===== src/rtl/vend_dispenser_pkg.sv =====
// Shared types for the vending dispenser: FSM states, change request and fault codes.
package vend_dispenser_pkg;

   typedef enum logic [2:0] {
      StIdle,
      StVend,
      StEject,
      StWaitCoin,
      StDone,
      StFault
   } state_e;

   typedef enum logic [1:0] {
      ChgNone = 2'b00,
      ChgRs5  = 2'b01,
      ChgRs10 = 2'b10
   } change_e;

   typedef enum logic [1:0] {
      FltNone    = 2'b00,
      FltProduct = 2'b01,
      FltCoin    = 2'b10
   } fault_e;

   // Number of 5 rs coins owed; the reserved code 11 owes nothing.
   function automatic logic [1:0] coins_for(logic [1:0] chg);
      logic [1:0] n;
      case (chg)
         ChgRs5:  n = 2'd1;
         ChgRs10: n = 2'd2;
         default: n = 2'd0;
      endcase
      return n;
   endfunction

   function automatic logic is_request(logic vend, logic [1:0] chg);
      return vend | (coins_for(chg) != 2'd0);
   endfunction

endpackage


===== src/rtl/vend_dispenser_if.sv =====
// Request, sensor and actuator signals between the vend controller and its host/mechanics.
interface vend_dispenser_if;
   logic       vend;
   logic [1:0] change;
   logic       product_sensor;
   logic       coin_sensor;
   logic       fault_clr;
   logic       motor_on;
   logic       coin_eject;
   logic       busy;
   logic       done;
   logic       fault;
   logic [1:0] fault_code;
   logic       overrun;

   modport master (
      output vend, change, product_sensor, coin_sensor, fault_clr,
      input  motor_on, coin_eject, busy, done, fault, fault_code, overrun
   );

   modport slave (
      input  vend, change, product_sensor, coin_sensor, fault_clr,
      output motor_on, coin_eject, busy, done, fault, fault_code, overrun
   );
endinterface


===== src/rtl/vend_dispenser_sync_edge.sv =====
// Two-flop synchronizer for an asynchronous sensor level, followed by a rising-edge pulse.
module vend_dispenser_sync_edge (
   input  logic clk,
   input  logic rst_n,
   input  logic din,
   output logic rise
);

   logic [2:0] sync_q;

   always_ff @(posedge clk or negedge rst_n) begin
      if (!rst_n) begin
         sync_q <= 3'b000;
      end else begin
         sync_q <= {sync_q[1:0], din};
      end
   end

   assign rise = sync_q[1] & ~sync_q[2];

endmodule


===== src/rtl/vend_dispenser.sv =====
// Product motor and 5 rs coin hopper sequencer with timeouts, sticky fault and overrun flag.
module vend_dispenser
   import vend_dispenser_pkg::*;
#(
   parameter int unsigned MOTOR_TIMEOUT = 1000,
   parameter int unsigned EJECT_PULSE   = 4,
   parameter int unsigned COIN_TIMEOUT  = 500
) (
   input logic             clk,
   input logic             rst_n,
   vend_dispenser_if.slave bus
);

   localparam int unsigned MtrW  = $clog2(MOTOR_TIMEOUT) + 1;
   localparam int unsigned CoinW = $clog2(COIN_TIMEOUT) + 1;
   localparam int unsigned PulW  = $clog2(EJECT_PULSE) + 1;
   localparam logic [MtrW-1:0]  MtrLast  = MtrW'(MOTOR_TIMEOUT - 1);
   localparam logic [CoinW-1:0] CoinLast = CoinW'(COIN_TIMEOUT - 1);
   localparam logic [PulW-1:0]  PulLast  = PulW'(EJECT_PULSE - 1);

   state_e           state_q, state_d;
   logic [1:0]       coins_q, coins_d, left_after;
   logic [1:0]       code_q, code_d;
   logic [MtrW-1:0]  mtr_cnt_q, mtr_cnt_d;
   logic [CoinW-1:0] coin_cnt_q, coin_cnt_d;
   logic [PulW-1:0]  pul_cnt_q, pul_cnt_d;
   logic             seen_q, seen_d;
   logic             eject_start, coin_got, req;
   logic             product_edge, coin_edge;
   logic             motor_q, eject_q, busy_q, done_q, fault_q, overrun_q;
   logic             motor_d, eject_d, busy_d, done_d, fault_d, overrun_d;

   vend_dispenser_sync_edge u_sync_product (
      .clk   (clk),
      .rst_n (rst_n),
      .din   (bus.product_sensor),
      .rise  (product_edge)
   );

   vend_dispenser_sync_edge u_sync_coin (
      .clk   (clk),
      .rst_n (rst_n),
      .din   (bus.coin_sensor),
      .rise  (coin_edge)
   );

   assign req = is_request(bus.vend, bus.change);

   always_ff @(posedge clk or negedge rst_n) begin
      if (!rst_n) begin
         state_q    <= StIdle;
         coins_q    <= 2'd0;
         code_q     <= FltNone;
         mtr_cnt_q  <= '0;
         coin_cnt_q <= '0;
         pul_cnt_q  <= '0;
         seen_q     <= 1'b0;
      end else begin
         state_q    <= state_d;
         coins_q    <= coins_d;
         code_q     <= code_d;
         mtr_cnt_q  <= mtr_cnt_d;
         coin_cnt_q <= coin_cnt_d;
         pul_cnt_q  <= pul_cnt_d;
         seen_q     <= seen_d;
      end
   end

   always_comb begin
      state_d     = state_q;
      coins_d     = coins_q;
      code_d      = code_q;
      eject_start = 1'b0;
      left_after  = (coin_edge && coins_q != 2'd0) ? coins_q - 2'd1 : coins_q;
      // A coin seen earlier in this pulse still counts once the pulse ends.
      coin_got    = coin_edge | seen_q;

      unique case (state_q)
         StIdle: begin
            if (req) begin
               coins_d = coins_for(bus.change);
               if (bus.vend) begin
                  state_d = StVend;
               end else begin
                  state_d     = StEject;
                  eject_start = 1'b1;
               end
            end
         end
         StVend: begin
            if (product_edge) begin
               if (coins_q != 2'd0) begin
                  state_d     = StEject;
                  eject_start = 1'b1;
               end else begin
                  state_d = StDone;
               end
            end else if (mtr_cnt_q >= MtrLast) begin
               state_d = StFault;
               code_d  = FltProduct;
            end
         end
         StEject: begin
            coins_d = left_after;
            if (pul_cnt_q >= PulLast && coin_got) begin
               state_d     = (left_after != 2'd0) ? StEject : StDone;
               eject_start = (left_after != 2'd0);
            end else if (!coin_got && coin_cnt_q >= CoinLast) begin
               state_d = StFault;
               code_d  = FltCoin;
            end else if (pul_cnt_q >= PulLast) begin
               state_d = StWaitCoin;
            end
         end
         StWaitCoin: begin
            coins_d = left_after;
            if (coin_edge) begin
               state_d     = (left_after != 2'd0) ? StEject : StDone;
               eject_start = (left_after != 2'd0);
            end else if (coin_cnt_q >= CoinLast) begin
               state_d = StFault;
               code_d  = FltCoin;
            end
         end
         StDone: begin
            state_d = StIdle;
         end
         StFault: begin
            if (bus.fault_clr) begin
               state_d = StIdle;
               code_d  = FltNone;
               coins_d = 2'd0;
            end
         end
         default: state_d = StIdle;
      endcase

      // Saturating timers; the coin timer restarts with every new eject pulse.
      mtr_cnt_d = '0;
      if (state_q == StVend && state_d == StVend) begin
         mtr_cnt_d = (&mtr_cnt_q) ? mtr_cnt_q : mtr_cnt_q + 1'b1;
      end
      coin_cnt_d = '0;
      if (!eject_start && (state_d == StEject || state_d == StWaitCoin)) begin
         coin_cnt_d = (&coin_cnt_q) ? coin_cnt_q : coin_cnt_q + 1'b1;
      end
      pul_cnt_d = '0;
      if (!eject_start && state_d == StEject) begin
         pul_cnt_d = (&pul_cnt_q) ? pul_cnt_q : pul_cnt_q + 1'b1;
      end
      seen_d = eject_start ? 1'b0 : (seen_q | (state_q == StEject && coin_edge));
   end

   always_comb begin
      motor_d   = (state_d == StVend);
      eject_d   = (state_d == StEject);
      busy_d    = (state_d != StIdle);
      done_d    = (state_d == StDone);
      fault_d   = (state_d == StFault);
      overrun_d = (state_q != StIdle) && req;
   end

   always_ff @(posedge clk or negedge rst_n) begin
      if (!rst_n) begin
         motor_q   <= 1'b0;
         eject_q   <= 1'b0;
         busy_q    <= 1'b0;
         done_q    <= 1'b0;
         fault_q   <= 1'b0;
         overrun_q <= 1'b0;
      end else begin
         motor_q   <= motor_d;
         eject_q   <= eject_d;
         busy_q    <= busy_d;
         done_q    <= done_d;
         fault_q   <= fault_d;
         overrun_q <= overrun_d;
      end
   end

   assign bus.motor_on   = motor_q;
   assign bus.coin_eject = eject_q;
   assign bus.busy       = busy_q;
   assign bus.done       = done_q;
   assign bus.fault      = fault_q;
   assign bus.fault_code = code_q;
   assign bus.overrun    = overrun_q;

endmodule


===== src/flat_wrapper.sv =====
// flat-port wrapper written by rule: the top's interface ports become plain ports
module vend_dispenser_flat import vend_dispenser_pkg::*;
#(
   parameter int unsigned MOTOR_TIMEOUT = 1000,
   parameter int unsigned EJECT_PULSE   = 4,
   parameter int unsigned COIN_TIMEOUT  = 500
)
  (clk, rst_n, bus_vend, bus_change, bus_product_sensor, bus_coin_sensor, bus_fault_clr, bus_motor_on, bus_coin_eject, bus_busy, bus_done, bus_fault, bus_fault_code, bus_overrun);
  vend_dispenser_if bus_i ();
  input logic clk;
  input logic rst_n;
  input wire logic [$bits(bus_i.vend)-1:0] bus_vend;
  input wire logic [$bits(bus_i.change)-1:0] bus_change;
  input wire logic [$bits(bus_i.product_sensor)-1:0] bus_product_sensor;
  input wire logic [$bits(bus_i.coin_sensor)-1:0] bus_coin_sensor;
  input wire logic [$bits(bus_i.fault_clr)-1:0] bus_fault_clr;
  output wire logic [$bits(bus_i.motor_on)-1:0] bus_motor_on;
  output wire logic [$bits(bus_i.coin_eject)-1:0] bus_coin_eject;
  output wire logic [$bits(bus_i.busy)-1:0] bus_busy;
  output wire logic [$bits(bus_i.done)-1:0] bus_done;
  output wire logic [$bits(bus_i.fault)-1:0] bus_fault;
  output wire logic [$bits(bus_i.fault_code)-1:0] bus_fault_code;
  output wire logic [$bits(bus_i.overrun)-1:0] bus_overrun;
  assign bus_i.vend = bus_vend;
  assign bus_i.change = bus_change;
  assign bus_i.product_sensor = bus_product_sensor;
  assign bus_i.coin_sensor = bus_coin_sensor;
  assign bus_i.fault_clr = bus_fault_clr;
  assign bus_motor_on = bus_i.motor_on;
  assign bus_coin_eject = bus_i.coin_eject;
  assign bus_busy = bus_i.busy;
  assign bus_done = bus_i.done;
  assign bus_fault = bus_i.fault;
  assign bus_fault_code = bus_i.fault_code;
  assign bus_overrun = bus_i.overrun;
  vend_dispenser #(.MOTOR_TIMEOUT(MOTOR_TIMEOUT), .EJECT_PULSE(EJECT_PULSE), .COIN_TIMEOUT(COIN_TIMEOUT)) u_core (.clk(clk), .rst_n(rst_n), .bus(bus_i));
endmodule

===== config.mk =====
export PLATFORM = ihp-sg13g2
export DESIGN_NAME = vend_dispenser_flat
export DESIGN_NICKNAME = d
export VERILOG_FILES = /design/src/rtl/vend_dispenser_pkg.sv /design/src/rtl/vend_dispenser_if.sv /design/src/rtl/vend_dispenser_sync_edge.sv /design/src/rtl/vend_dispenser.sv /design/src/flat_wrapper.sv
export SDC_FILE = /design/constraint.sdc
export NUM_CORES = 1
export LEC_CHECK = 0
export CORE_MARGIN = 25
export CORE_UTILIZATION = 35
export DETAILED_ROUTE_END_ITERATION = 8
export DONT_BUFFER_PORTS = 1
export GPL_TIMING_DRIVEN = 1
export HOLD_SLACK_MARGIN = 0.1
export PLACE_DENSITY_LB_ADDON = 0.25
export SYNTH_ARGS = -nofsm -noshare
export SYNTH_HDL_FRONTEND = slang
export SYNTH_HIERARCHICAL = 1
export SYNTH_SLANG_ARGS = --single-unit

===== constraint.sdc =====
create_clock -name clk -period 1.55 [get_ports clk]
set_clock_uncertainty 0.05 [all_clocks]
set_input_delay 0 -clock clk [delete_from_list [all_inputs] [get_ports clk]]
set_output_delay 0 -clock clk [all_outputs]
set_load 0.1 [all_outputs]

==> results.yml, run 1 <==
clock_network:
  cts_sinks: 42
  root_buffer: "buf_4"
  clk_pin_slew_ns: 0.04
  cts_tree: "done"
  clk_latency_ns: 0.23
  htree_levels: 3
  cts_inserted_buffers: 9
  cts_buffer_depth: 2
die:
  die_area_um2: 24000
  tapCellCount: 0
  rows: 27
  core-area_um2: 10600
  die_h_um: 155
  die_w_um: 155
  start_util_pct: 36.3
  ioPinCount: 16
critical_path:
  critPathKind: "flop to flop"
  startpoint_type: "flop"
  worstPathMaxFanout: 7
  crit_required_ns: 1.60
  critPathCaptureType: "flop"
  arrival_ns: 1.48
drt:
  route.detailed.drc: 0
  finalWirelength_mm: 6.24
  final_antenna_net_count: 0
  vias_per_cell: 6.22
  firstDrtPassIters: 4
  drtIter0Drc: 121
  dr_total_vias: 1672
  wl_per_cell_um: 23.2
global_route:
  grt_pass1_vias: 1667
  antenna_found_initial: 0
  grt_max_degree: 43
  grt.total_usage_pct: 3.77
  grt_pass1_wl_mm: 10.1
  gr-total-overflow: 0
yosys:
  synthCells: 224
  ys_ff_latch: 42
  synth.distinct_cells: 35
  ys_warn_count: 6
  yosysSeqAreaShare_pct: 53.4
  avgSynthCellArea_um2: 17.2
  synth_nets: 232
  synthFlopType: "dfrbpq_1"
  synth_area_um2: 3850
outcome:
  outcome: "completed"
placed_design:
  portBuffers: 0
  dp_hpwl_mm: 4.17
  globalplace.congestion: 0.486
power:
  p_leak_uw: 0.413
  power.density_cell_area_nw_per_um2: 742
  ir_worst_vdd_uv: 5320
final_layout:
  utilization_pct: 40.4
  nets: 273
  regArea_um2: 2060
  fillers: 671
  layout-drive-gt1-share_pct: 11.5
  multi_input_area_um2: 1630
  areaGrowthSynthToFinish_pct: 11.5
  antenna_cells: 0
timing:
  setup_viol: 0
  slew_viol_final: 0
  worst_pin_slew_ns: 0.441
  drv_fanout: 0
  setup_tns_ns: 0
  finalHoldViolCount: 0
  fmax_mhz: 700
  relSlewSlack_pct: 82.4
  rsz0062_at_grt: "no"
  finalCritPeriodShare_pct: 92.2
  whs_ns: 0.110
  min_period_ns: 1.43
min_path:
  hold_path_class: "primary input to flop"
run:
  maxCapViolations: 0
-- registers in the layout, indices dropped and copies added (netlist names) --
signal and cells:
u_core/bus.busy 1, u_core/bus.coin_eject 1, u_core/bus.done 1, u_core/bus.fault 1
u_core/bus.fault_code 2, u_core/bus.motor_on 1, u_core/bus.overrun 1, u_core/coin_cnt_q 10
u_core/coins_q 2, u_core/mtr_cnt_q 10, u_core/pul_cnt_q 2, u_core/seen_q 1
u_core/state_q 3, u_core/u_sync_coin/sync_q 3, u_core/u_sync_product/sync_q 3
-- final cells by class --
cell class,count,share of cell area [%]
Multi-Input combinational cell,164,37.9
Inverter,11,1.52
Sequential cell,42,47.9
Clock inverter,6,0.760
Timing Repair Buffer,37,8.95
Clock buffer,9,3.04
-- per-layer routing --
metal / wire [µm] / up-vias / global-route usage (%)
Metal2: 3030 / 764 / 9.34
Metal5: 0 / - / 0
Metal3: 3040 / 27 / 6.11
Metal4: 162 / 0 / 0
Metal1: - / 881 / -
-- final timing paths --
path                            slack (ns)                          from  depth (start not counted)                      endpoint
worst max register to register        0.12             u_core/state_q[1]                          7           u_core/mtr_cnt_q[1]
min in group asynchronous             0.32                         rst_n                          2           u_core/mtr_cnt_q[8]
worst max-delay path                  0.12             u_core/state_q[1]                          7           u_core/mtr_cnt_q[1]
max in group asynchronous             0.60                         rst_n                          4           u_core/mtr_cnt_q[2]
worst min register to register        0.15  u_core/u_sync_coin/sync_q[0]                          0  u_core/u_sync_coin/sync_q[1]
worst min-delay path                  0.11                      bus_vend                          5             u_core/state_q[1]
-- synthesized netlist by cell type (2+ instances only) --
master | n | area, µm²
xnor2_1 | 5 | 72.6
nor2_1 | 31 | 225
a221oi_1 | 3 | 43.5
and2_1 | 5 | 45.4
nor2b_1 | 5 | 45.4
o21ai_1 | 8 | 72.6
a22oi_1 | 4 | 43.4
nor2_2 | 8 | 87.1
nand2_1 | 17 | 123
xor2_1 | 7 | 102
nor2b_2 | 2 | 25.4
nor3_2 | 5 | 81.6
buf_2 | 2 | 18.1
buf_8 | 3 | 70.8
nor3_1 | 12 | 109
dfrbpq_1 | 42 | 2060
nand4_1 | 3 | 32.7
or2_1 | 3 | 27.2
a21o_1 | 5 | 63.5
or3_1 | 2 | 25.4
nand2b_1 | 5 | 45.4
inv_1 | 10 | 54.4
nand3_1 | 5 | 45.4
a21oi_1 | 18 | 163
nand3b_1 | 2 | 25.4
or4_1 | 2 | 29.0
nor4_1 | 2 | 21.8
-- stage by stage --
| step | power, µW | cells | cell area [µm²] | worst slack (ns) |
|---|---|---|---|---|
| 2_1_floorplan | 2550 | 224 | 3850 | 0.268 |
| 3_3_place_gp | 2650 | 229 | 3840 | 0.119 |
| 3_5_place_dp | 2650 | 229 | 3840 | 0.102 |
| 4_1_cts | 3190 | 256 | 4200 | 0.0867 |
| 5_1_grt | 3360 | 269 | 4300 | 0.00717 |
| 6_report | 3190 | 269 | 4300 | 0.121 |
-- placed cells by master, fill, tap and decap left out --
| cell | netlist | final |
|---|---|---|
| buf_4 | 1 | 10 |
| nand2_1 | 17 | 17 |
| inv_1 | 10 | 16 |
| or2_2 | 1 | 1 |
| nor4_1 | 2 | 2 |
| or3_1 | 2 | 2 |
| nor2b_1 | 5 | 5 |
| inv_4 | 1 | 1 |
| nor2b_2 | 2 | 2 |
| and2_1 | 5 | 5 |
| or4_1 | 2 | 2 |
| dfrbpq_1 | 42 | 42 |
| nor3_1 | 12 | 11 |
| dlygate4sd3_1 | 0 | 12 |
| a21oi_1 | 18 | 18 |
| and4_2 | 1 | 1 |
| a21oi_2 | 1 | 1 |
| xnor2_1 | 5 | 5 |
| xor2_1 | 7 | 7 |
| nand3_1 | 5 | 5 |
| o21ai_1 | 8 | 8 |
| or2_1 | 3 | 3 |
| and3_1 | 1 | 1 |
| a21o_1 | 5 | 5 |
| nor3_2 | 5 | 6 |
| a221oi_1 | 3 | 3 |
| buf_1 | 1 | 24 |
| nand3b_1 | 2 | 2 |
| nand2b_1 | 5 | 5 |
| and2_2 | 1 | 1 |
| nand4_1 | 3 | 3 |
| nor2_1 | 31 | 31 |
| a22oi_1 | 4 | 4 |
| nor2_2 | 8 | 8 |
-- worst max-delay path: stages, from the launching register on --
cell	delay [ns]
dfrbpq_1	0.24
nor2b_1	0.23
nand2_1	0.13
nor2_1	0.07
a21o_1	0.18
nand4_1	0.15
buf_1	0.17
nor2_1	0.09
-- report_power, final --
group | switching, µW | internal [µW] | total [µW]
combinational | 422 | 299 | 721
clock | 257 | 225 | 483
sequential | 288 | 1700 | 1980
-- cells by family after synthesis --
logic type,count (synthesis),synth area share (%)
buffers and inverters,18,4.57
and+or+nand+nor,113,27.1
AOI/OAI and AO/OA,39,10.4
xor gates and xnor gates,12,4.52
DFF,42,53.4
-- timing repair --
item / in CTS / in global routing
setup buffers: 0 / 6
hold buffers: 12 / 0
resized for setup: 0 / 1
endpoints found under the setup margin: 0 / 6
endpoints found under the hold margin: 48 / 0
Note: power is estimated with default switching activity, not from simulation.
==> run 2: changes to the inputs <==
--- a/config.mk
+++ b/config.mk
@@ -9,9 +9,10 @@
 export CORE_UTILIZATION = 35
 export DETAILED_ROUTE_END_ITERATION = 8
 export DONT_BUFFER_PORTS = 1
-export GPL_TIMING_DRIVEN = 1
+export GPL_TIMING_DRIVEN = 0
 export HOLD_SLACK_MARGIN = 0.1
 export PLACE_DENSITY_LB_ADDON = 0.25
+export RECOVER_POWER = 25
 export SYNTH_ARGS = -nofsm -noshare
 export SYNTH_HDL_FRONTEND = slang
 export SYNTH_HIERARCHICAL = 1
==> run 2 against run 1 <==
Compared with the run above:
- total power grew 5.2%
- non-clock buffer count grew 8
- core utilization grew 1.5 points
- maximum frequency shrank 1.4%
- clock power is essentially flat
- sequential power is essentially flat
- via count grew 2.3%
- worst setup slack lost 0.020 ns
- count of clock-buffer cells in the layout is the same
- final cell count grew 3.0%
- design area grew 3.6%
- critical path depth grew 3
- critical endpoint is now u_core/coin_cnt_q[8]
- largest cell class unchanged
- highest routed layer is now Metal5
==> results.yml, run 2 (synthesized netlist as in run 1, its figures left out) <==
die:
  tapCellCount: 0
  ioPinCount: 16
  rows: 27
  die_area_um2: 24000
  die_w_um: 155
  core-area_um2: 10600
  start_util_pct: 36.3
  die_h_um: 155
timing:
  setup_viol: 0
  slew_viol_final: 0
  min_period_ns: 1.45
  setup_ws_ns: 0.100
  relSlewSlack_pct: 81.9
  finalCritPeriodShare_pct: 93.5
  worst_pin_slew_ns: 0.455
  finalHoldViolCount: 0
  drv_fanout: 0
  fmax_mhz: 690
critical_path:
  timing.rr.end: "u_core/coin_cnt_q[8]"
  r2r_slack_ns: 0.10
  critPathKind: "flop to flop"
  reg2reg_depth: 10
  startpoint_type: "flop"
  arrival_ns: 1.51
  crit_required_ns: 1.61
  worstPathMaxFanout: 8
  crit_top_cell: "buf_8"
  critPathCaptureType: "flop"
  slowest_delay_ns: 0.19
  r2r-start: "u_core/u_sync_coin/sync_q[1]"
  crit_chain: "nor2b_2, buf_8, or2_1, a21oi_2, a221oi_1, a221oi_1, or2_2, buf_8, buf_8, nor3_2"
  cpMaxStageDelayCell: "dfrbpq_1"
final_layout:
  final_common_cell: "dfrbpq_1"
  fillers: 666
  top_regs: "u_core/coin_cnt_q: 10 flops, u_core/mtr_cnt_q: 10 flops"
  areaGrowthSynthToFinish_pct: 15.6
  nets: 281
  antenna_cells: 0
  final_cell_mix: "dfrbpq_1, nor2_1, buf_1"
  layout-drive-gt1-share_pct: 15.2
drt:
  vias_per_cell: 6.17
  route.detailed.drc: 0
  dr_total_vias: 1710
  final_antenna_net_count: 0
  finalWirelength_mm: 6.46
  wl_per_cell_um: 23.3
  firstDrtPassIters: 4
  drtIter0Drc: 122
global_route:
  grt.total_usage_pct: 3.71
  grt_pass1_vias: 1693
  grt_pass1_wl_mm: 9.96
  gr-total-overflow: 0
  grt_max_degree: 43
  antenna_found_initial: 0
run:
  maxCapViolations: 0
clock_network:
  cts_sinks: 42
  htree_levels: 3
  clk_latency_ns: 0.23
  clk_pin_slew_ns: 0.05
  cts_tree: "done"
  cts_inserted_buffers: 9
  cts_buffer_depth: 2
  root_buffer: "buf_4"
power:
  p_leak_uw: 0.405
  finalPower_uw: 3350
  power.density_cell_area_nw_per_um2: 753
  ir_worst_vdd_uv: 5410
outcome:
  outcome: "completed"
min_path:
  hold_depth: 5
  hold_path_class: "primary input to flop"
  hp-start: "bus_vend"
  hold_end: "u_core/state_q[0]"
placed_design:
  dp_hpwl_mm: 4.12
  globalplace.congestion: 0.486
  place_ws_ns: -0.257
  portBuffers: 0
run 2: layer usage:
metal / up-vias / wire length [µm] / GRT usage [%]
Metal3: 40 / 3000 / 6.05
Metal2: 770 / 3270 / 9.13
Metal5: - / 5 / 0
Metal4: 2 / 182 / 0
Metal1: 898 / - / -
run 2: cell type report:
cell class	count	area, µm²	share of cell area (%)
Timing Repair Buffer	39	448	10.1
Inverter	11	65.3	1.47
Clock inverter	6	32.7	0.733
Multi-Input combinational cell	164	1630	36.7
Clock buffer	9	131	2.93
Sequential cell	42	2060	46.2
Buffer	6	87.1	1.96
run 2: repair_timing:
action                     in CTS  in global routing
setup endpoints to repair      17                 20
gates resized for setup         9                  4
setup buffers                   8                  9
gates cloned                    0                  0
hold endpoints to repair       51                  0
pin swaps                       4                  8
hold buffers                   12                  0
run 2: worst max-delay path: cells and delay by family (launching register included):
family	cells	cell delay [ns]
flops	1	0.19
buf+inv	3	0.27
compound gates	3	0.35
simple gates	4	0.48
run 2: report_power, final:
part	switching [µW]	internal (µW)
clock	258	225
combinational	461	437
sequential	276	1700
total	995	2360
run 2: stage by stage:
step                      util (%)  hold slack (ns)  cells  setup TNS, ns  cell area, µm²
final                         41.9            0.132    277              0            4450
after global routing          41.9            0.133    277        -0.0156            4450
after detailed placement      36.7          -0.0175    230          -2.35            3900
after floorplan                  -          -0.0178    224              0            3850
after global placement        36.3          -0.0175    224              0            3850
after CTS                     40.9            0.127    264              0            4350
run 2: worst max-delay path by stage:
stage,end,cells past startpoint,start
finish,u_core/coin_cnt_q[8],10,u_core/u_sync_coin/sync_q[1]
global route,u_core/coin_cnt_q[8],10,u_core/u_sync_coin/sync_q[1]
CTS,u_core/coin_cnt_q[8],11,u_core/u_sync_coin/sync_q[1]
detailed placement,u_core/coin_cnt_q[8],11,u_core/u_sync_coin/sync_q[1]
global placement,u_core/bus.busy,6,u_core/coin_cnt_q[2]
floorplan,u_core/coin_cnt_q[8],9,u_core/u_sync_coin/sync_q[1]
==> run 3: changes to the inputs <==
==> constraint.sdc (replaced) <==
create_clock -name clk -period 1.86 [get_ports clk]
set_clock_uncertainty 0.05 [all_clocks]
set_input_delay 0 -clock clk [delete_from_list [all_inputs] [get_ports clk]]
set_output_delay 0 -clock clk [all_outputs]
set_load 0.1 [all_outputs]
==> run 3 against run 2 <==
Compared with the run above:
- global-route usage about the same
- wire length decreased by 2.0%
- count of clock-buffer cells in the layout unchanged
- worst hold slack got worse by 0.0038 ns
- total power decreased by 18%
- largest power group unchanged
- design area decreased by 2.5%
- worst setup slack improved by 0.034 ns
==> results.yml, run 3 (synthesized netlist as in run 1, its figures left out) <==
die:
  start_util_pct: 36.3
  ioPinCount: 16
  core-area_um2: 10600
  die_area_um2: 24000
  die_h_um: 155
  die_w_um: 155
  tapCellCount: 0
  rows: 27
global_route:
  antenna_found_initial: 0
  gr-total-overflow: 0
  grt_pass1_vias: 1678
  grt_max_degree: 43
  grt_pass1_wl_mm: 9.94
  grt.total_usage_pct: 3.71
timing:
  slew_viol_final: 0
  fmax_mhz: 579
  relSlewSlack_pct: 81.8
  min_period_ns: 1.73
  rsz0062_at_grt: "no"
  setup_viol: 0
  setup_tns_ns: 0
  worst_pin_slew_ns: 0.455
  drv_fanout: 0
  finalCritPeriodShare_pct: 92.8
  finalHoldViolCount: 0
drt:
  final_antenna_net_count: 0
  firstDrtPassIters: 4
  finalWirelength_mm: 6.33
  route.detailed.drc: 0
  dr_total_vias: 1676
  drtIter0Drc: 119
  vias_per_cell: 6.30
  wl_per_cell_um: 23.8
outcome:
  outcome: "completed"
final_layout:
  final_common_cell: "dfrbpq_1"
  top_regs: "u_core/coin_cnt_q: 10 flops, u_core/mtr_cnt_q: 10 flops"
  final_cell_mix: "dfrbpq_1, nor2_1, a21oi_1"
  fillers: 666
  nets: 270
  fin_area_um2: 4340
  areaGrowthSynthToFinish_pct: 12.7
  antenna_cells: 0
  layout-drive-gt1-share_pct: 14.3
placed_design:
  portBuffers: 0
  globalplace.congestion: 0.486
  dp_hpwl_mm: 4.12
  postPlaceCellArea_um2: 3900
power:
  power.density_cell_area_nw_per_um2: 631
  ir_worst_vdd_uv: 5320
  p_leak_uw: 0.412
clock_network:
  clk_latency_ns: 0.23
  cts_sinks: 42
  clk_pin_slew_ns: 0.05
  root_buffer: "buf_4"
  htree_levels: 3
  cts_buffer_depth: 2
  cts_inserted_buffers: 9
  cts_tree: "done"
critical_path:
  arrival_ns: 1.80
  crit_required_ns: 1.93
  critPathCaptureType: "flop"
  startpoint_type: "flop"
  critPathKind: "flop to flop"
  reg2reg_depth: 7
  worstPathMaxFanout: 8
min_path:
  hold_depth: 5
  hold_path_class: "primary input to flop"
run:
  maxCapViolations: 0
## run 3: repair_timing
| item | CTS | global route |
|---|---|---|
| gates resized for setup | 0 | 3 |
| endpoints found under the setup margin | 0 | 9 |
| hold endpoints to repair | 50 | 0 |
| hold buffers | 13 | 0 |
| setup buffers | 0 | 1 |
## run 3: worst max-delay path, cell delays in order, from the launching register on
cell and delay (ns):
dfrbpq_1 0.22, buf_1 0.10, buf_1 0.15, nor3_2 0.14, nand3b_1 0.12, dlygate4sd3_1 0.40, o21ai_1 0.05, dlygate4sd3_1 0.39
## run 3: metrics by stage
stage | instances | utilization [%] | power (µW) | setup WS [ns] | hold WS [ns]
finish | 266 | 40.8 | 2740 | 0.134 | 0.129
detailed placement | 230 | 36.7 | 2270 | 0.0532 | -0.0175
CTS | 258 | 40.2 | 2740 | 0.0405 | 0.127
floorplan | 224 | - | 2120 | 0.578 | -0.0178
global placement | 224 | 36.3 | 2260 | 0.451 | -0.0175
global route | 266 | 40.8 | 2880 | 0.0234 | 0.134
## run 3: report_power, final
| part | internal (µW) | switching (µW) | total, µW |
|---|---|---|---|
| combinational | 318 | 376 | 694 |
| sequential | 1410 | 230 | 1640 |
| clock | 187 | 214 | 401 |
## run 3: final cells by class
type                            instances  area [µm²]  area share (%)
Timing Repair Buffer                   27         318            7.31
Clock buffer                            9         131            3.01
Buffer                                  7         111            2.55
Multi-Input combinational cell        164        1630            37.5
Inverter                               11        65.3            1.50
Clock inverter                          6        32.7           0.752
Sequential cell                        42        2060            47.4
## run 3: final timing paths
check,start,to,slack [ns]
max in group asynchronous,rst_n,u_core/mtr_cnt_q[2],1.01
min in group asynchronous,rst_n,u_core/coins_q[0],0.42
worst max register to register,u_core/state_q[2],u_core/coins_q[1],0.13
worst min-delay path,bus_vend,u_core/state_q[0],0.13
worst max-delay path,u_core/state_q[2],u_core/coins_q[1],0.13
worst min register to register,u_core/u_sync_coin/sync_q[0],u_core/u_sync_coin/sync_q[1],0.15
## run 3: routing by layer
layer | up-vias | GRT usage, % | wire length, µm
Metal1 | 877 | - | -
Metal5 | - | 0 | 0
Metal2 | 782 | 9.06 | 3280
Metal4 | 0 | 0 | 67
Metal3 | 17 | 6.10 | 2980
